### src/rtl/lsu_pkg.sv
// Shared encodings and helpers for the byte-serial load/store unit.
package lsu_pkg;

  localparam logic [1:0] SZ_BYTE = 2'b00;
  localparam logic [1:0] SZ_HALF = 2'b01;
  localparam logic [1:0] SZ_WORD = 2'b10;

  typedef enum logic [1:0] {
    IDLE = 2'd0,
    XFER = 2'd1,
    RESP = 2'd2
  } state_t;

  // Size code 2'b11 behaves as a word.
  function automatic logic [2:0] bytes_for_size(input logic [1:0] size);
    case (size)
      SZ_BYTE: bytes_for_size = 3'd1;
      SZ_HALF: bytes_for_size = 3'd2;
      default: bytes_for_size = 3'd4;
    endcase
  endfunction

endpackage

### src/rtl/lsu_if.sv
// CPU-side request/response channel of the load/store unit.
interface lsu_if #(
  parameter int ADDRESS_WIDTH = 32,
  parameter int DATA_WIDTH    = 32
);
  logic                     req_valid;
  logic                     req_ready;
  logic                     req_we;
  logic [1:0]               req_size;
  logic                     req_unsigned;
  logic [ADDRESS_WIDTH-1:0] req_addr;
  logic [DATA_WIDTH-1:0]    req_wdata;
  logic                     resp_valid;
  logic [DATA_WIDTH-1:0]    resp_rdata;
  logic                     resp_err;

  modport master (
    output req_valid, req_we, req_size, req_unsigned, req_addr, req_wdata,
    input  req_ready, resp_valid, resp_rdata, resp_err
  );

  modport slave (
    input  req_valid, req_we, req_size, req_unsigned, req_addr, req_wdata,
    output req_ready, resp_valid, resp_rdata, resp_err
  );
endinterface

### src/rtl/lsu_extend.sv
// Sign/zero extension of the assembled load word by access size.
module lsu_extend
  import lsu_pkg::*;
(
  input  logic [31:0] raw,
  input  logic [1:0]  size,
  input  logic        is_unsigned,
  output logic [31:0] ext
);

  always_comb begin
    ext = raw;
    case (size)
      SZ_BYTE: ext = {{24{raw[7] & ~is_unsigned}}, raw[7:0]};
      SZ_HALF: ext = {{16{raw[15] & ~is_unsigned}}, raw[15:0]};
      default: ext = raw;
    endcase
  end

endmodule

### src/rtl/load_store_unit.sv
// Byte-serial load/store sequencer: splits byte/half/word requests into
// little-endian byte accesses. Optional misalignment trap: LSU_MISALIGN_TRAP_EN.
module load_store_unit
  import lsu_pkg::*;
#(
  parameter int ADDRESS_WIDTH = 32,
  parameter int DATA_WIDTH    = 32
) (
  input  logic                     clk,
  input  logic                     rst,
  lsu_if.slave                     cpu,
  output logic                     mem_we,
  output logic [ADDRESS_WIDTH-1:0] mem_addr,
  output logic [7:0]               mem_wdata,
  input  logic [7:0]               mem_rdata
);

  state_t                   state_reg, state_next;
  logic [1:0]               cnt_reg;
  logic [ADDRESS_WIDTH-1:0] addr_reg;
  logic [1:0]               size_reg;
  logic                     we_reg;
  logic                     uns_reg;
  logic [DATA_WIDTH-1:0]    wdata_reg;
  logic [31:0]              asm_reg;
  logic                     err_reg;
  logic [31:0]              ext_data;
  logic                     accept;
  logic                     misaligned;
  logic                     last_byte;

  assign accept    = (state_reg == IDLE) && cpu.req_valid;
  assign last_byte = (cnt_reg == 2'(bytes_for_size(size_reg) - 3'd1));

`ifdef LSU_MISALIGN_TRAP_EN
  assign misaligned = ((cpu.req_size == SZ_HALF) && cpu.req_addr[0]) ||
                      ((bytes_for_size(cpu.req_size) == 3'd4) && (cpu.req_addr[1:0] != 2'b00));
`else
  assign misaligned = 1'b0;
`endif

  always_ff @(posedge clk or posedge rst) begin
    if (rst) begin
      state_reg <= IDLE;
      cnt_reg   <= 2'd0;
      addr_reg  <= '0;
      size_reg  <= SZ_BYTE;
      we_reg    <= 1'b0;
      uns_reg   <= 1'b0;
      wdata_reg <= '0;
      asm_reg   <= 32'd0;
      err_reg   <= 1'b0;
    end else begin
      state_reg <= state_next;
      case (state_reg)
        IDLE: begin
          if (accept) begin
            addr_reg  <= cpu.req_addr;
            size_reg  <= cpu.req_size;
            we_reg    <= cpu.req_we;
            uns_reg   <= cpu.req_unsigned;
            wdata_reg <= cpu.req_wdata;
            cnt_reg   <= 2'd0;
            asm_reg   <= 32'd0;
            err_reg   <= misaligned;
          end
        end
        XFER: begin
          if (!we_reg)
            asm_reg[{cnt_reg, 3'b000} +: 8] <= mem_rdata;
          if (!last_byte)
            cnt_reg <= cnt_reg + 2'd1;
        end
        default: ;
      endcase
    end
  end

  always_comb begin
    state_next = state_reg;
    case (state_reg)
      IDLE:    if (accept) state_next = misaligned ? RESP : XFER;
      XFER:    if (last_byte) state_next = RESP;
      RESP:    state_next = IDLE;
      default: state_next = IDLE;
    endcase
  end

  lsu_extend u_extend (
    .raw         (asm_reg),
    .size        (size_reg),
    .is_unsigned (uns_reg),
    .ext         (ext_data)
  );

  always_comb begin
    cpu.req_ready  = 1'b0;
    cpu.resp_valid = 1'b0;
    cpu.resp_rdata = '0;
    mem_we         = 1'b0;
    mem_addr       = '0;
    mem_wdata      = 8'd0;
    case (state_reg)
      IDLE: cpu.req_ready = 1'b1;
      XFER: begin
        // Address arithmetic wraps naturally at the top of the space.
        mem_addr  = addr_reg + ADDRESS_WIDTH'(cnt_reg);
        mem_we    = we_reg;
        mem_wdata = wdata_reg[{cnt_reg, 3'b000} +: 8];
      end
      RESP: begin
        cpu.resp_valid = 1'b1;
        if (!we_reg && !err_reg)
          cpu.resp_rdata = DATA_WIDTH'(ext_data);
      end
      default: ;
    endcase
  end

`ifdef LSU_MISALIGN_TRAP_EN
  assign cpu.resp_err = (state_reg == RESP) && err_reg;
`else
  assign cpu.resp_err = 1'b0;
`endif

endmodule

### src/flat_wrapper.sv
// flat-port wrapper written by rule: the top's interface ports become plain ports
module load_store_unit_flat import lsu_pkg::*;
#(
  parameter int ADDRESS_WIDTH = 32,
  parameter int DATA_WIDTH    = 32
)
  (clk, rst, mem_we, mem_addr, mem_wdata, mem_rdata, cpu_req_valid, cpu_req_we, cpu_req_size, cpu_req_unsigned, cpu_req_addr, cpu_req_wdata, cpu_req_ready, cpu_resp_valid, cpu_resp_rdata, cpu_resp_err);
  lsu_if #(.ADDRESS_WIDTH(ADDRESS_WIDTH), .DATA_WIDTH(DATA_WIDTH)) cpu_i ();
  input  logic clk;
  input  logic rst;
  output logic mem_we;
  output logic [ADDRESS_WIDTH-1:0] mem_addr;
  output logic [7:0] mem_wdata;
  input  logic [7:0] mem_rdata;
  input wire logic [$bits(cpu_i.req_valid)-1:0] cpu_req_valid;
  input wire logic [$bits(cpu_i.req_we)-1:0] cpu_req_we;
  input wire logic [$bits(cpu_i.req_size)-1:0] cpu_req_size;
  input wire logic [$bits(cpu_i.req_unsigned)-1:0] cpu_req_unsigned;
  input wire logic [$bits(cpu_i.req_addr)-1:0] cpu_req_addr;
  input wire logic [$bits(cpu_i.req_wdata)-1:0] cpu_req_wdata;
  output wire logic [$bits(cpu_i.req_ready)-1:0] cpu_req_ready;
  output wire logic [$bits(cpu_i.resp_valid)-1:0] cpu_resp_valid;
  output wire logic [$bits(cpu_i.resp_rdata)-1:0] cpu_resp_rdata;
  output wire logic [$bits(cpu_i.resp_err)-1:0] cpu_resp_err;
  assign cpu_i.req_valid = cpu_req_valid;
  assign cpu_i.req_we = cpu_req_we;
  assign cpu_i.req_size = cpu_req_size;
  assign cpu_i.req_unsigned = cpu_req_unsigned;
  assign cpu_i.req_addr = cpu_req_addr;
  assign cpu_i.req_wdata = cpu_req_wdata;
  assign cpu_req_ready = cpu_i.req_ready;
  assign cpu_resp_valid = cpu_i.resp_valid;
  assign cpu_resp_rdata = cpu_i.resp_rdata;
  assign cpu_resp_err = cpu_i.resp_err;
  load_store_unit #(.ADDRESS_WIDTH(ADDRESS_WIDTH), .DATA_WIDTH(DATA_WIDTH)) u_core (.clk(clk), .rst(rst), .cpu(cpu_i), .mem_we(mem_we), .mem_addr(mem_addr), .mem_wdata(mem_wdata), .mem_rdata(mem_rdata));
endmodule
### config.mk
export PLATFORM = asap7
export DESIGN_NAME = load_store_unit_flat
export DESIGN_NICKNAME = d
export VERILOG_FILES = /design/src/rtl/lsu_pkg.sv /design/src/rtl/lsu_if.sv /design/src/rtl/lsu_extend.sv /design/src/rtl/load_store_unit.sv /design/src/flat_wrapper.sv
export SDC_FILE = /design/constraint.sdc
export NUM_CORES = 1
export LEC_CHECK = 0
export BUFFER_PORTS_ARGS = -buffer_cell BUFx2_ASAP7_75t_R
export CAP_MARGIN = 20
export CORE_MARGIN = 1.5
export CORE_UTILIZATION = 50
export CORNER = WC
export CTS_CLUSTER_SIZE = 12
export DETAILED_ROUTE_END_ITERATION = 12
export GPL_ROUTABILITY_DRIVEN = 0
export PLACE_DENSITY = 0.75
export SLEW_MARGIN = 20
export SYNTH_ARGS = -nofsm -noshare
export SYNTH_HDL_FRONTEND = slang
export SYNTH_SLANG_ARGS = --single-unit
### constraint.sdc
# times in ps, capacitances in fF
create_clock -name clk -period 660 [get_ports clk]
set_input_delay 33 -clock clk [delete_from_list [all_inputs] [get_ports clk]]
set_output_delay 33 -clock clk [all_outputs]
set_load 5 [all_outputs]
### asap7_excerpts/config.mk
# Some lines of asap7/config.mk
# The design's config.mk overrides what is set with ?=.
export DONT_USE_CELLS          = *x1p*_ASAP7* *xp*_ASAP7*
export DONT_USE_CELLS          += SDF* ICG*
export PLACE_DENSITY ?= 0.60
export MIN_ROUTING_LAYER       ?= M2
export MIN_CLK_ROUTING_LAYER   ?= M4
export MAX_ROUTING_LAYER       ?= M7
### asap7_excerpts/tech.lef
# Some lines of asap7/lef/asap7_tech_1x_201209.lef
LAYER M2
  TYPE ROUTING ;
  DIRECTION HORIZONTAL ;
  WIDTH 0.018 ;
  PITCH 0.045 0.036 ;
END M2
LAYER M3
  TYPE ROUTING ;
  DIRECTION VERTICAL ;
  PITCH 0.036 ;
  WIDTH 0.018 ;
END M3
LAYER M4
  TYPE ROUTING ;
  DIRECTION HORIZONTAL ;
  PITCH 0.048 ;
  WIDTH 0.024 ;
END M4
LAYER M5
  TYPE ROUTING ;
  DIRECTION VERTICAL ;
  PITCH 0.048 ;
  WIDTH 0.024 ;
END M5
LAYER M6
  TYPE ROUTING ;
  DIRECTION HORIZONTAL ;
  PITCH 0.064 ;
  WIDTH 0.032 ;
END M6
LAYER M7
  TYPE ROUTING ;
  DIRECTION VERTICAL ;
  PITCH 0.064 ;
  WIDTH 0.032 ;
  TYPE ROUTING ;
  DIRECTION VERTICAL ;
END M7
# Some lines of asap7/lef/asap7sc7p5t_28_R_1x_220121a.lef
SITE asap7sc7p5t
  CLASS CORE ;
  SIZE 0.054 BY 0.270 ;
END asap7sc7p5t
### asap7_excerpts/setRC.tcl
# Some lines of asap7/setRC.tcl
# Resistance in kohm and capacitance in fF, per um of wire. Final timing uses extracted values instead.
set_layer_rc -layer M2 -resistance 4.62311E-02 -capacitance 1.84542E-01
set_layer_rc -layer M3 -resistance 3.63251E-02 -capacitance 1.53955E-01
set_layer_rc -layer M4 -resistance 2.03083E-02 -capacitance 1.89434E-01
set_layer_rc -layer M5 -resistance 1.93005E-02 -capacitance 1.71593E-01
set_layer_rc -layer M6 -resistance 1.18619E-02 -capacitance 1.76146E-01
set_layer_rc -layer M7 -resistance 1.25311E-02 -capacitance 1.47030E-01
set_wire_rc -signal -resistance 3.23151E-02 -capacitance 1.73323E-01
set_wire_rc -clock -resistance 5.13971E-02 -capacitance 1.44549E-01
### asap7_excerpts/cells.lib
/* An excerpt, not the whole library; the values are those that the flow read. Cells: for some kinds
   of gate, the type with the most instances after synthesis of the first run. Some cells of the
   worst setup path after layout of the first run are included. Some of that path's arcs have their
   delay table, in full. Where several tables fit an arc's edges, the slowest sets its delay; tables
   that set no delay on this path are left out. The other tables are samples, cut to their first
   index points. Units and nominal conditions, the same in each file, are given once. Other cells,
   attributes and tables are omitted. */
/* asap7/lib/NLDM/asap7sc7p5t_INVBUF_RVT_SS_nldm_220122.lib.gz */
library (asap7sc7p5t_INVBUF_RVT_SS_nldm_211120) {
  delay_model : table_lookup;
  capacitive_load_unit (1,ff);
  leakage_power_unit : "1pW";
  time_unit : "1ps";
  voltage_unit : "1V";
  nom_temperature : 100;
  nom_voltage : 0.63;
  operating_conditions (PVT_0P63V_100C) {
    process : 1;
    temperature : 100;
    voltage : 0.63;
  }
  lu_table_template (delay_template_7x7_x1) {
    variable_1 : input_net_transition;
    variable_2 : total_output_net_capacitance;
  }
  cell (BUFx3_ASAP7_75t_R) {
    area : 0.08748;
    pin (Y) {
      direction : output;
      function : "A";
      max_capacitance : 92.16;
      timing () {
        related_pin : "A";
        timing_sense : positive_unate;
        timing_type : combinational;
        cell_rise (delay_template_7x7_x1) {
          index_1 ("5, 10, 20, 40, 80, 160, 320");
          index_2 ("1.44, 2.88, 5.76, 11.52, 23.04, 46.08, 92.16");
          values ( \
            "21.6123, 25.3873, 32.0785, 44.7256, 69.5331, 118.873, 217.384", \
            "23.3848, 27.1437, 33.8478, 46.5008, 71.3093, 120.657, 219.173", \
            "27.1431, 30.8771, 37.5719, 50.2205, 75.0318, 124.384, 222.905", \
            "33.8486, 37.6256, 44.2903, 56.9299, 81.7746, 131.14, 229.669", \
            "43.5504, 47.4832, 54.324, 67.0602, 91.8163, 141.166, 239.709", \
            "57.0291, 61.3566, 68.4197, 81.1013, 105.991, 155.123, 253.688", \
            "75.1665, 80.082, 87.7301, 100.672, 125.284, 174.562, 273.628" \
          );
        }
      }
    }
    pin (A) {
      direction : input;
      capacitance : 0.587707;
    }
  }
}
/* asap7/lib/NLDM/asap7sc7p5t_OA_RVT_SS_nldm_211120.lib.gz */
library (asap7sc7p5t_OA_RVT_SS_nldm_211120) {
  cell (OA21x2_ASAP7_75t_R) {
    area : 0.10206;
    leakage_power () {
      value : 2495.68;
    }
    pin (Y) {
      direction : output;
      function : "(A1 * B) + (A2 * B)";
      max_capacitance : 92.16;
    }
    pin (A1) {
      direction : input;
      capacitance : 0.513005;
    }
    pin (A2) {
      direction : input;
      capacitance : 0.542924;
    }
    pin (B) {
      direction : input;
      capacitance : 0.531608;
    }
  }
}
/* asap7/lib/NLDM/asap7sc7p5t_SEQ_RVT_SS_nldm_220123.lib */
library (asap7sc7p5t_SEQ_RVT_SS_nldm_220123) {
  power_lut_template (passive_power_template_7x1) {
    variable_1 : input_transition_time;
  }
  cell (DFFASRHQNx1_ASAP7_75t_R) {
    area : 0.37908;
    leakage_power () {
      value : 4004.39;
    }
    pin (QN) {
      direction : output;
      function : "IQN";
      max_capacitance : 46.08;
    }
    pin (CLK) {
      direction : input;
      capacitance : 0.433982;
      internal_power () {
        when : "(!D * !RESETN * !SETN * !QN)";
        rise_power (passive_power_template_7x1) {
          index_1 ("5, 10, 20");
          values ( \
            "0.212268, 0.210696, 0.208206" \
          );
        }
      }
    }
    pin (D) {
      direction : input;
      capacitance : 0.527811;
    }
    pin (RESETN) {
      direction : input;
      capacitance : 0.704025;
    }
    pin (SETN) {
      direction : input;
      capacitance : 1.02641;
    }
    ff (IQN,IQNN) {
      clear : "!SETN";
      clocked_on : "CLK";
      next_state : "!D";
      preset : "!RESETN";
    }
  }
}
/* asap7/lib/NLDM/asap7sc7p5t_SIMPLE_RVT_SS_nldm_211120.lib.gz */
library (asap7sc7p5t_SIMPLE_RVT_SS_nldm_211120) {
  lu_table_template (delay_template_7x7_x1) {
    variable_1 : input_net_transition;
    variable_2 : total_output_net_capacitance;
  }
  cell (FAx1_ASAP7_75t_R) {
    area : 0.20412;
    pin (CON) {
      direction : output;
      function : "(!A * !B) + (!A * !CI) + (!B * !CI)";
      max_capacitance : 46.08;
      timing () {
        related_pin : "B";
        timing_sense : negative_unate;
        timing_type : combinational;
        when : "(A * !CI)";
        cell_fall (delay_template_7x7_x1) {
          index_1 ("5, 10, 20, 40, 80, 160, 320");
          index_2 ("0.72, 1.44, 2.88, 5.76, 11.52, 23.04, 46.08");
          values ( \
            "22.4588, 28.977, 41.7953, 67.0222, 117.273, 217.673, 418.166", \
            "23.9344, 30.4979, 43.3284, 68.6762, 118.922, 219.25, 419.822", \
            "27.1778, 33.797, 46.5615, 71.9122, 122.16, 222.552, 423.086", \
            "33.8558, 40.5601, 53.4669, 78.4952, 128.978, 229.143, 429.598", \
            "44.6751, 53.2477, 67.4254, 92.7212, 143.199, 243.476, 443.28", \
            "59.0728, 70.7241, 89.9489, 120.46, 170.88, 270.943, 471.08", \
            "78.7214, 94.3985, 120.007, 161.553, 225.56, 325.76, 524.964" \
          );
        }
      }
    }
    pin (SN) {
      direction : output;
      function : "(A * B * !CI) + (A * !B * CI) + (!A * B * CI) + (!A * !B * !CI)";
      max_capacitance : 46.08;
    }
    pin (A) {
      direction : input;
      capacitance : 1.68142;
    }
    pin (B) {
      direction : input;
      capacitance : 1.83977;
    }
    pin (CI) {
      direction : input;
      capacitance : 1.3961;
    }
  }
  cell (NAND2x1_ASAP7_75t_R) {
    area : 0.08748;
    leakage_power () {
      value : 1019.9;
    }
    pin (Y) {
      direction : output;
      function : "(!A) + (!B)";
      max_capacitance : 46.08;
    }
    pin (A) {
      direction : input;
      capacitance : 0.924899;
    }
    pin (B) {
      direction : input;
      capacitance : 0.924444;
    }
  }
  cell (NOR2x1_ASAP7_75t_R) {
    area : 0.08748;
    pin (Y) {
      direction : output;
      function : "(!A * !B)";
      max_capacitance : 46.08;
      timing () {
        related_pin : "A";
        timing_sense : negative_unate;
        timing_type : combinational;
        cell_rise (delay_template_7x7_x1) {
          index_1 ("5, 10, 20, 40, 80, 160, 320");
          index_2 ("0.72, 1.44, 2.88, 5.76, 11.52, 23.04, 46.08");
          values ( \
            "13.9447, 18.5948, 27.7935, 46.1048, 82.6606, 155.765, 301.882", \
            "15.5768, 20.2614, 29.4979, 47.8339, 84.4189, 157.523, 303.64", \
            "18.4022, 23.1218, 32.4145, 50.7577, 87.365, 160.451, 306.575", \
            "22.2957, 27.9085, 37.6717, 56.067, 92.5607, 165.852, 312.005", \
            "26.8562, 33.9783, 45.6601, 66.0198, 102.768, 176.001, 321.897", \
            "31.4828, 40.9986, 56.349, 81.5461, 122.905, 196.282, 341.894", \
            "34.6355, 47.5962, 68.7047, 101.421, 152.659, 235.855, 382.04" \
          );
        }
      }
    }
    pin (A) {
      direction : input;
      capacitance : 0.940205;
    }
    pin (B) {
      direction : input;
      capacitance : 0.955654;
    }
  }
}
* Yosys cells after proc, flatten, opt, wreduce, memory -nomap -nowiden
Index checks and enable logic that the tools add are counted.
** Word-level totals
- Register bits after elaboration :: 104
- Output and inout bits :: 76
** Cells by class
- Mux-type cells :: 19
- Add/sub/neg operators :: 4
- Bitwise logic cells :: 3
- Reduce and logical (&&, ||, !) cells :: 8
- Eq/ne operators :: 8
- Shift-type cells :: 3
** Operator list (count)
- two-way mux 32 bit :: 5
- one-hot mux 32 bit (2 select lines) :: 2
- adder 32 x 2 -> 32 bit :: 1
- bitwise mux 32 bit :: 1
- variable shift 8 x 7 -> 32 bit (first input constant) :: 1
- variable part select 32 x 6 -> 8 bit :: 1
- variable part select 8 x 7 -> 32 bit :: 1
- one-hot mux 2 bit (2 select lines) :: 3
- two-way mux 2 bit :: 4
- two-way mux 8 bit :: 1
- negator 5 -> 7 bit :: 1
- AND reduction 3 bit :: 2
- equality test 2 x 1 -> 1 bit (second input constant) :: 2
- zero test 2 bit :: 2
- inequality test 2 x 1 -> 1 bit (second input constant) :: 2
- inequality test 2 bit (second input constant) :: 2
- AND reduction 2 bit :: 2
- two-way mux 1 bit :: 3
- adder 2 x 1 -> 2 bit (second input constant) :: 1
- AND 1 bit :: 2
- equality test 2 bit :: 1
- equality test 2 bit (second input constant) :: 1
- nonzero test 2 bit :: 1
- subtractor 2 x 1 -> 2 bit (second input constant) :: 1
- other kinds (2) :: 2

* Logic depth before layout (Yosys ltp)
Gate-level depths: netlist of the first run.
- Depth after elaboration :: 6
- Depth in mapped cells :: 9
- Gate-level depth less buffers :: 6

* Hierarchy
From an unflattened synthesis of the first run, not the netlist that was laid out.
** Second synthesis, totals
- Cells, all modules :: 670
- Area total of the unflattened synthesis :: 90.644 µm²
** By module, submodules not included
- load_store_unit :: area each 86.109 µm², cells an instance 626, instances 1
- lsu_extend :: area each 4.534 µm², cells an instance 44, instances 1

* Worst setup path before layout of the first run
Ideal clock, no wire load.
- Kind :: register -> output
- Start point :: register u_core.cnt_reg[1]
- End point :: output port mem_addr[13]
- Path buffers :: 3
- Arrival :: 587.7 ps
- Stages on the path, launching flop included :: 10
- Slack :: 39.3 ps
- Cells stage by stage :: DFFASRHQNx1 -> INVx1 -> BUFx2 -> FAx1 -> OR5x1 -> BUFx6f -> OR4x2 -> BUFx12f -> OAI21x1 -> AND3x1
** Between the ends
- Word-level cells in the longest chain between the ends :: 2
** RTL lines
- start: declaration :: line load_store_unit.sv:19 : logic [1:0] cnt_reg;
- start signal: assignment :: line load_store_unit.sv:72 : cnt_reg <= cnt_reg + 2'd1;
- adder 32 x 2 -> 32 bit :: line load_store_unit.sv:107 : mem_addr = addr_reg + ADDRESS_WIDTH'(cnt_reg);
- two-way mux 32 bit :: line load_store_unit.sv:103 : case (state_reg)
- end: declaration :: line flat_wrapper.sv:12 : output logic [ADDRESS_WIDTH-1:0] mem_addr;
Every way passes these cells.

* Worst setup path in the final report of the first run
- Start point :: register u_core.addr_reg[0]
- End point :: output port mem_addr[29]
** Between the ends
- Word-level cells in the longest chain between the ends :: 2
** RTL lines
- start: declaration :: line load_store_unit.sv:20 : logic [ADDRESS_WIDTH-1:0] addr_reg;
- start signal: assignment :: line load_store_unit.sv:58 : addr_reg <= cpu.req_addr;
- adder 32 x 2 -> 32 bit :: line load_store_unit.sv:107
- two-way mux 32 bit :: line load_store_unit.sv:103
Every way passes these cells.

* Use of the excerpt's cells after synthesis of the first run
** Instances and area
- DFFASRHQNx1 :: count 104, total area 39.424 µm²
- OA21x2 :: count 103, total area 10.512 µm²
- NAND2x1 :: count 67, total area 5.861 µm²
- NOR2x1 :: count 28, total area 2.449 µm²
- BUFx3 :: count 2, total area 0.175 µm²
- FAx1 :: count 1, total area 0.204 µm²
- types not in the excerpt (31) :: count 363, total area 32.572 µm²
- total :: count 668, total area 91.198 µm²

* Cell delays on the worst setup path of the routed design of the first run
Extracted parasitics: loads include the wires, and delays are computed at the effective capacitance, not at the whole load.
** Start of the path
- Kind :: register -> output
- Launch clock arrival :: 93.8 ps
** Arcs
- DFFASRHQNx1 :: arc CLK -> QN, transitions rise -> fall, wire delay to the input 0.0 ps, input slew 40.1 ps, load capacitance 1.65 fF, arc delay 104.1 ps
- NOR2x1 :: arc A -> Y, transitions fall -> rise, wire delay to the input 0.2 ps, input slew 47.2 ps, load capacitance 2.50 fF, arc delay 36.3 ps
- FAx1 :: arc B -> CON, transitions rise -> fall, wire delay to the input 0.2 ps, input slew 48.7 ps, load capacitance 1.51 fF, arc delay 43.9 ps
- OR5x1 :: arc B -> Y, transitions fall -> fall, wire delay to the input 0.2 ps, input slew 51.6 ps, load capacitance 3.50 fF, arc delay 94.0 ps
- OR4x2 :: arc C -> Y, transitions fall -> fall, wire delay to the input 0.4 ps, input slew 56.9 ps, load capacitance 2.42 fF, arc delay 83.7 ps
- BUFx6f :: arc A -> Y, transitions fall -> fall, wire delay to the input 0.2 ps, input slew 34.1 ps, load capacitance 6.51 fF, arc delay 37.3 ps
- OR3x1 :: arc A -> Y, transitions fall -> fall, wire delay to the input 1.4 ps, input slew 19.8 ps, load capacitance 1.17 fF, arc delay 46.6 ps
- AOI211x1 :: arc A2 -> Y, transitions fall -> rise, wire delay to the input 0.2 ps, input slew 23.8 ps, load capacitance 0.77 fF, arc delay 24.3 ps
- BUFx3 :: arc A -> Y, transitions rise -> rise, wire delay to the input 0.1 ps, input slew 36.1 ps, load capacitance 5.52 fF, arc delay 42.1 ps
** End of the path
- Arrival :: 609.6 ps
- Data required time :: 627.0 ps
- Slack :: 17.4 ps

==> impl_metrics.ini, run 1 <==
[setup_path]
required_ps = 627
start_kind = flop
critPathArrivalTime_ps = 610
endpoint_kind = output port
worst-path-max-fanout = 6
crit_type = reg2out

[timing]
tns_ps = 0
rsz0062_at_grt = yes
min_period_ps = 643
worst_clock_skew_ps = 6.46
setup_viol = 0
drv_slew = 0
fmax_ghz = 1.56
fin_crit_sh_pct = 97.4
max_slew_margin_pct = 24.9
hold_viol_final = 0
tightest_slew_ps = 240

[clock_tree]
clockBufferDepth = 2
cts.clk_slew.worst_paths_ps = 45
clock-sinks = 104
cts-root-buf = BUFx4
cts_tree = built
cts_buffers = 9
clk_latency_ps = 95
htreeDepth = 3

[logic_synthesis]
yosysUniqueCellTypes = 37
synthArstFlopShare_pct = 100
synth_cells = 668
yosysTopAreaCell = DFFASRHQNx1
ys_seq_area_share_pct = 43.2
synth.avg_cell_area_sq_um = 0.137
syn_area_sq_um = 91.2
ys_top_cells_by_count = 104 x DFFASRHQNx1, 103 x OA21x2, 67 x NAND2x1
yosys-top-cells-area = DFFASRHQNx1 43%, OA21x2 12%, NAND2x1 6.4%
yosys_register_bits = 104
synth.top_cell.area_share_pct = 43.2
ys.flop_type = DFFASRHQNx1
synth-warning-count = 1
yosysMostFrequentCell = DFFASRHQNx1

[min_path]
min_path_type = in2reg

[drt]
antenna_left = 0
wire_per_inst_um = 1.93
num_vias = 7464
drc = 0
drt_first_iter_violations = 187
drt_pass1_iterations = 4
vias_per_cell = 6.60
drt_wl_total_um = 2180

[floorplan]
die-area_sq_um = 272
core_sq_um = 178
rows = 49
fp.dieW_um = 16.5
die_h_um = 16.5
io_pins = 155
initial_core_util_pct = 51.3

[power_and_ir_drop]
total_leakage_power_nw = 1230
vdd_ir_drop_max_v = 0.00339
power_density_mw_per_mm2 = 8280
power.total_uw = 986

[placed_design]
hpwl_um = 1560
io_buffers = 153
place_area_sq_um = 106

[global_routing]
grt_max_degree = 77
grt_use_total_pct = 9.66
grt_pass1_vias = 6669
overflow = 0
grt_pass1_wl_um = 3400

[flow_run]
drv_cap = 0

[finish]
area_growth_pct = 30.5
drive_gt1_share_pct = 48.9
n_antenna_cell = 0
nNetsFinal = 1108
stdcell_area_sq_um = 119

[outcome]
status = finished clean
-- stage by stage --
stage / setup slack [ps] / util [%] / hold WS, ps / instances
after global placement: 58.7 / 59.7 / 73.2 / 978
after global routing: -4.45 / 66.9 / 5.10 / 1131
after detailed placement: 52.6 / 59.7 / 73.4 / 978
after CTS: 10.3 / 65.9 / 8.24 / 1119
final: 17.4 / 66.9 / 13.0 / 1131
after floorplan: 39.3 / - / 47.8 / 771
-- placed cells by master, fill, tap and decap left out, types with 2 or more instances in the layout --
cell type	netlist	layout
AND2x2	17	17
AND3x1	15	15
AND3x2	2	2
AND4x1	32	32
AND5x1	2	2
AO21x1	45	45
AOI211x1	3	3
AOI21x1	10	10
BUFx10	0	3
BUFx2	47	285
BUFx3	2	7
BUFx4	0	9
BUFx6f	4	6
DFFASRHQNx1	104	104
INVx1	63	61
INVx4	0	2
NAND2x1	67	67
NOR2x1	28	28
NOR3x1	4	4
OA211x2	22	22
OA21x2	103	103
OA31x2	2	2
OAI21x1	16	16
OR2x2	30	30
OR2x4	2	2
OR3x1	18	18
OR4x1	11	11
OR5x1	4	4
TIEHIx1	1	104
XOR2x2	4	4
-- final timing paths --
path / start / end / slack, ps / depth (start not counted)
max: u_core.addr_reg[0] / mem_addr[29] / 17 / 8
min: cpu_req_addr[14] / u_core.addr_reg[14] / 13 / 4
max reg2reg: u_core.state_reg[0] / u_core.asm_reg[10] / 131 / 5
min reg2reg: u_core.asm_reg[3] / u_core.asm_reg[3] / 103 / 2
max in group asynchronous: rst / u_core.addr_reg[29] / 462 / 7
min in group asynchronous: rst / u_core.asm_reg[10] / 23 / 5
-- layer usage --
layer / GRT usage (%) / wire, um
M2: 23.4 / 811
M3: 18.3 / 1010
M4: 2.88 / 266
M5: 2.87 / 90
M6: 0 / 0
M7: 0 / 0
-- logic make-up (layout without fill, tap and decap cells) --
kind of cell    count (synthesis)  in the layout  synth area share (%)
compound gates                203            203                  23.5
xor+xnor                        5              5                 0.879
simple gates                  235            235                  24.0
fa+ha+maj                       2              2                 0.368
flops                         104            104                  43.2
other cells                     2            105                0.0959
buf+inv                       117            379                  7.90
-- repair_timing --
action / in CTS / in global routing
hold buffers: 120 / 2
gates resized for setup: 0 / 7
endpoints found under the hold margin: 161 / 15
setup buffers: 5 / 2
setup endpoints to repair: 20 / 4
pin swaps: 3 / 5
gates cloned: 0 / 0
-- cell type report --
cell class                      count  area (sq um)
Fill cell                         987          58.8
Clock buffer                       15          1.72
Clock inverter                      1        0.0875
Timing Repair Buffer              300          23.1
Inverter                           63          2.81
Tap cell                           98          2.86
Sequential cell                   104          39.4
Multi-Input combinational cell    445          44.5
Tie cell                          105          4.59
-- where the power goes --
part / leakage (nW) / switching, mW / internal, mW / total [mW]
Combinational: 945 / 0.320 / 0.267 / 0.589
Clock: 30.9 / 0.0457 / 0.0372 / 0.0829
Sequential: 252 / 0.0687 / 0.245 / 0.314
Total: 1230 / 0.435 / 0.549 / 0.986
-- worst max-delay path, cell delays in order, from the launching register on --
cell and delay (ps):
DFFASRHQNx1 104, NOR2x1 36, FAx1 44, OR5x1 94, OR4x2 84, BUFx6f 37, OR3x1 47, AOI211x1 24
BUFx3 42
Power figures use the tool's default switching activity.
==> inputs of run 2 (changes only) <==
Settings changed: CTS_BUF_LIST set to BUFx4_ASAP7_75t_R.
==> impl_metrics.ini, run 2 (same netlist as run 1, synthesis figures left out) <==
[outcome]
status = finished clean

[timing]
worst_clock_skew_ps = 7.66
min_period_ps = 642
rsz0062_at_grt = yes
fmax_ghz = 1.56
drv_slew = 0
tns_ps = 0
max_slew_margin_pct = 25.7
setup_viol = 0
fin_crit_sh_pct = 97.2
hold_viol_final = 0
tightest_slew_ps = 238

[min_path]
min_path_type = in2reg

[flow_run]
drv_cap = 0

[drt]
wire_per_inst_um = 1.92
vias_per_cell = 6.60
drt_pass1_iterations = 3
drt_wl_total_um = 2170
num_vias = 7463
drc = 0
antenna_left = 0
drt_first_iter_violations = 189

[setup_path]
slowest_delay_ps = 104
endpoint_kind = output port
crit_type = reg2out
worst-path-max-fanout = 6
critPathArrivalTime_ps = 609
start_kind = flop
required_ps = 627
slowest_stage = DFFASRHQNx1
cp_cell_sequence = NOR2x1 -> FAx1 -> OR5x1 -> OR4x2 -> BUFx6f -> OR3x1 -> AOI211x1 -> BUFx3

[power_and_ir_drop]
power_density_mw_per_mm2 = 8220
vdd_ir_drop_max_v = 0.00338
total_leakage_power_nw = 1220

[global_routing]
overflow = 0
grt_pass1_wl_um = 3390
grt_max_degree = 77
grt_pass1_vias = 6651
grt_use_total_pct = 9.64

[clock_tree]
cts_tree = built
clockBufferDepth = 2
cts-root-buf = BUFx4
clk_latency_ps = 96
cts_buffers = 9
clock-sinks = 104
cts.clk_slew.worst_paths_ps = 45
htreeDepth = 3

[finish]
stdcell_area_sq_um = 119
n_antenna_cell = 0
nNetsFinal = 1108
drive_gt1_share_pct = 48.9
layout_commonest_cell = BUFx2
area_growth_pct = 30.2
layout_common_cells = 282 x BUFx2, 104 x DFFASRHQNx1, 104 x TIEHIx1, 103 x OA21x2, 67 x NAND2x1

[placed_design]
place_area_sq_um = 106
hpwl_um = 1560
io_buffers = 153

[floorplan]
initial_core_util_pct = 51.3
io_pins = 155
rows = 49
die_h_um = 16.5
die-area_sq_um = 272
fp.dieW_um = 16.5
core_sq_um = 178
==> run 2: cell types whose count changed in the layout (fill, tap and decap cells not counted), sizes merged <==
cell | before | now
BUF | 315 | 312
INV | 64 | 67
==> run 2: critical path: cells and delay by family, from the launching register on <==
kind	cells	cell delay [ps]
flip-flops	1	104
adder cells (fa/ha/maj)	1	44
AND/OR/NAND/NOR	4	260
buffers and inverters	2	79
AO/OA/AOI/OAI	1	24
==> run 2: report_power, final <==
part,internal [mW],total (mW),switching (mW)
Combinational,0.267,0.588,0.320
Clock,0.0272,0.0730,0.0458
Sequential,0.245,0.314,0.0688
Total,0.539,0.975,0.435
==> run 2: final timing paths <==
check | startpoint | end | slack, ps | cells after the start
max in group asynchronous | rst | u_core.addr_reg[23] | 463 | 7
worst max-delay path | u_core.addr_reg[0] | mem_addr[29] | 18 | 8
worst max register to register | u_core.state_reg[0] | u_core.asm_reg[10] | 133 | 5
worst min-delay path | cpu_req_wdata[28] | u_core.wdata_reg[28] | 12 | 4
min in group asynchronous | rst | u_core.asm_reg[17] | 21 | 5
worst min register to register | u_core.asm_reg[3] | u_core.asm_reg[3] | 103 | 2
==> run 2: layout make-up <==
| type | instances | area, sq um |
|---|---|---|
| tie cells | 105 | 4.59 |
| inverters | 63 | 2.81 |
| repair buffers | 300 | 23.1 |
| clock inverters | 4 | 0.262 |
| clock buffers | 12 | 1.22 |
| fillers | 990 | 59.2 |
| multi-input cells | 445 | 44.5 |
| flip-flops and latches | 104 | 39.4 |
| well taps | 98 | 2.86 |
==> run 2: what timing repair did <==
item / in CTS / in global routing
endpoints found under the hold margin: 161 / 15
setup endpoints to repair: 20 / 3
setup buffers: 5 / 2
pin swaps: 3 / 5
gates resized for setup: 0 / 7
hold buffers: 120 / 2
==> run 2: stage by stage <==
stage	utilization, %	instances	total power [mW]	hold slack [ps]	setup WS (ps)
2_1_floorplan	-	771	0.796	47.8	39.3
3_3_place_gp	59.7	978	0.876	73.2	58.7
3_5_place_dp	59.7	978	0.879	73.4	52.6
4_1_cts	65.7	1119	0.962	8.80	10.9
5_1_grt	66.7	1131	1.01	5.07	-4.73
6_report	66.7	1131	0.975	12.1	18.4
==> run 2: layer usage <==
layer	vias up	wire [um]	track usage [%]
M3	493	1000	18.2
M5	0	89	2.78
M6	0	0	0
M7	-	0	0
M4	89	259	2.88
M2	4000	819	23.5
M1	2881	-	-
==> inputs of run 3 (changes only) <==
Settings changed: ABC_AREA set to 1.
==> impl_metrics.ini, run 3 <==
[logic_synthesis]
yosys-top-cells-area = DFFASRHQNx1 41%, NOR2x1 11%, AO21x1 8.1%
ys_top_cells_by_count = 117 x NOR2x1, 104 x DFFASRHQNx1, 89 x AO21x1
synth_cells = 703
ys_seq_area_share_pct = 40.8
synth-warning-count = 1
yosysMostFrequentCell = NOR2x1
synthArstFlopShare_pct = 100
yosysTopAreaCell = DFFASRHQNx1
syn_area_sq_um = 96.5
yosys_register_bits = 104
yosysUniqueCellTypes = 31
ys.flop_type = DFFASRHQNx1
synth.top_cell.area_share_pct = 40.8
synth.avg_cell_area_sq_um = 0.137

[floorplan]
core_sq_um = 191
initial_core_util_pct = 50.5
io_pins = 155
fp.dieW_um = 16.9
rows = 51
die-area_sq_um = 285
die_h_um = 16.9

[clock_tree]
cts-root-buf = BUFx4
htreeDepth = 3
cts_tree = built
cts_buffers = 9
clock-sinks = 104
clockBufferDepth = 2
cts.clk_slew.worst_paths_ps = 49
clk_latency_ps = 98

[placed_design]
hpwl_um = 1580
place_area_sq_um = 112
io_buffers = 153

[drt]
drt_first_iter_violations = 129
vias_per_cell = 6.22
dr_wl_m3_um = 1040
wl_m2_um = 802
drc = 0
drt_wl_total_um = 2150
num_vias = 7525
dr_wl_m4_um = 196
wire_per_inst_um = 1.78
drt_pass1_iterations = 3
antenna_left = 0

[setup_path]
cp_cell_sequence = NOR2x1 -> FAx1 -> NOR2x2 -> NAND2x2 -> NOR2x2 -> NAND2x2 -> NOR2x2 -> AO21x1 -> NOR2x2 -> BUFx2
cp_top_family = simple AND/OR/NAND/NOR gates
r2r_setup_slack_ps = 201
reg2reg_depth = 7
start_kind = flop
crit_type = reg2out
endpoint_kind = output port
critPathArrivalTime_ps = 606
timing.rr.end = u_core.cnt_reg[1]
critPathLaunch = u_core.cnt_reg[0]
cpMostUsedCell = NOR2x2
reg2reg_from = u_core.cnt_reg[0]
slowest_stage = DFFASRHQNx1
slowest_delay_ps = 98
cp.buffers_inverters = 1
required_ps = 627
worst-path-max-fanout = 8

[timing]
fin_crit_sh_pct = 96.8
setup_viol = 0
max_slew_margin_pct = 36.4
tightest_slew_ps = 204
worst_clock_skew_ps = 6.81
min_period_ps = 639
fmax_ghz = 1.56
hold_viol_final = 0
drv_slew = 0

[power_and_ir_drop]
power.total_uw = 858
power_density_mw_per_mm2 = 6770
total_leakage_power_nw = 1310
vdd_ir_drop_max_v = 0.00241

[global_routing]
grt_pass1_vias = 7114
grt_use_total_pct = 9.16
grt_max_degree = 99
grt_pass1_wl_um = 3420
overflow = 0

[min_path]
hp-start = cpu_req_wdata[2]
min_path_type = in2reg
hold_depth = 4
worst_hold_path.endpoint = u_core.wdata_reg[2]

[flow_run]
drv_cap = 0

[finish]
layout_common_cells = 320 x BUFx2, 117 x NOR2x1, 104 x DFFASRHQNx1, 104 x TIEHIx1, 89 x AO21x1
n_antenna_cell = 0
stdcell_area_sq_um = 127
layout_commonest_cell = BUFx2
nNetsFinal = 1183
post-route-util_pct = 66.3
area_growth_pct = 31.2
drive_gt1_share_pct = 39.5

[outcome]
status = finished clean
[run 3: cell count changes after synthesis, sizes merged, moves of 11 or more]
cell | previous run | this run
NOR2 | 29 | 132
OA21 | 103 | 18
AO21 | 45 | 89
AND3 | 17 | 50
AND4 | 32 | 5
OAI21 | 16 | 43
OA211 | 22 | 0
AOI21 | 10 | 27
OR3 | 18 | 1
OAI22 | 0 | 16
OR2 | 32 | 19
OR4 | 12 | 0
BUF | 54 | 43
INV | 63 | 52
[run 3: per-stage QoR]
| stage | setup WS (ps) | cells | hold slack, ps | TNS, ps |
|---|---|---|---|---|
| after floorplan | 138 | 806 | 43.6 | 0 |
| after global placement | 106 | 1028 | 69.0 | 0 |
| after detailed placement | 97.0 | 1030 | 69.4 | 0 |
| after CTS | 0.849 | 1195 | 2.78 | 0 |
| after global routing | -3.16 | 1210 | 0.343 | -6.47 |
| final | 20.8 | 1210 | 8.51 | 0 |
[run 3: cell families (layout without fill, tap and decap cells)]
logic type | count (synthesis) | count (layout) | share of synthesized area [%]
AND/OR/NAND/NOR | 306 | 306 | 30.6
buffers and inverters | 95 | 397 | 7.08
XOR/XNOR | 2 | 2 | 0.332
flip-flops | 104 | 104 | 40.8
other | 2 | 105 | 0.0906
adder cells (fa/ha/maj) | 1 | 1 | 0.211
AO/OA/AOI/OAI | 193 | 193 | 20.8
[run 3: timing repair]
item,4_1_cts,5_1_grt
hold buffers,146,1
resized for setup,0,2
endpoints found under the hold margin,153,1
setup buffers,3,12
setup endpoints to repair,9,15
pin swaps,2,6
[run 3: where the power goes]
group	switching, mW	leakage [nW]	internal [mW]
clock	0.0514	24.9	0.0243
sequential	0.0772	227	0.226
combinational	0.283	1060	0.194
total	0.412	1310	0.444
[run 3: layout make-up]
cell class                      count  area (sq um)
Sequential cell                   104          39.4
Fill cell                        1034          64.4
Inverter                           52          2.43
Clock inverter                      7          1.27
Timing Repair Buffer              329          24.8
Tie cell                          105          4.59
Clock buffer                        9         0.919
Multi-Input combinational cell    502          50.3
Tap cell                          102          2.97
[run 3: worst register-to-register path, stage delays in order, from the launching register on]
cell,delay [ps]
DFFASRHQNx1,98
BUFx2,35
BUFx2,56
NOR2x2,50
INVx1,96
AND3x1,62
NAND2x1,19
OAI21x1,17
[run 3: worst max-delay path by stage]
stage,end,slack (ps),depth (start not counted)
2_1_floorplan,mem_addr[23],138,10
3_3_place_gp,mem_addr[23],106,10
3_5_place_dp,mem_addr[21],97,10
4_1_cts,mem_addr[21],0.8,10
5_1_grt,mem_addr[21],-3,10
6_report,mem_addr[21],21,10
[run 3: routing by layer]
metal / share of wire, % / GRT usage [%]
M7: 0 / 0
M2: 37 / 20.5
M3: 49 / 18.6
M5: 4.9 / 3.27
M4: 9.1 / 2.31
M6: 0 / 0
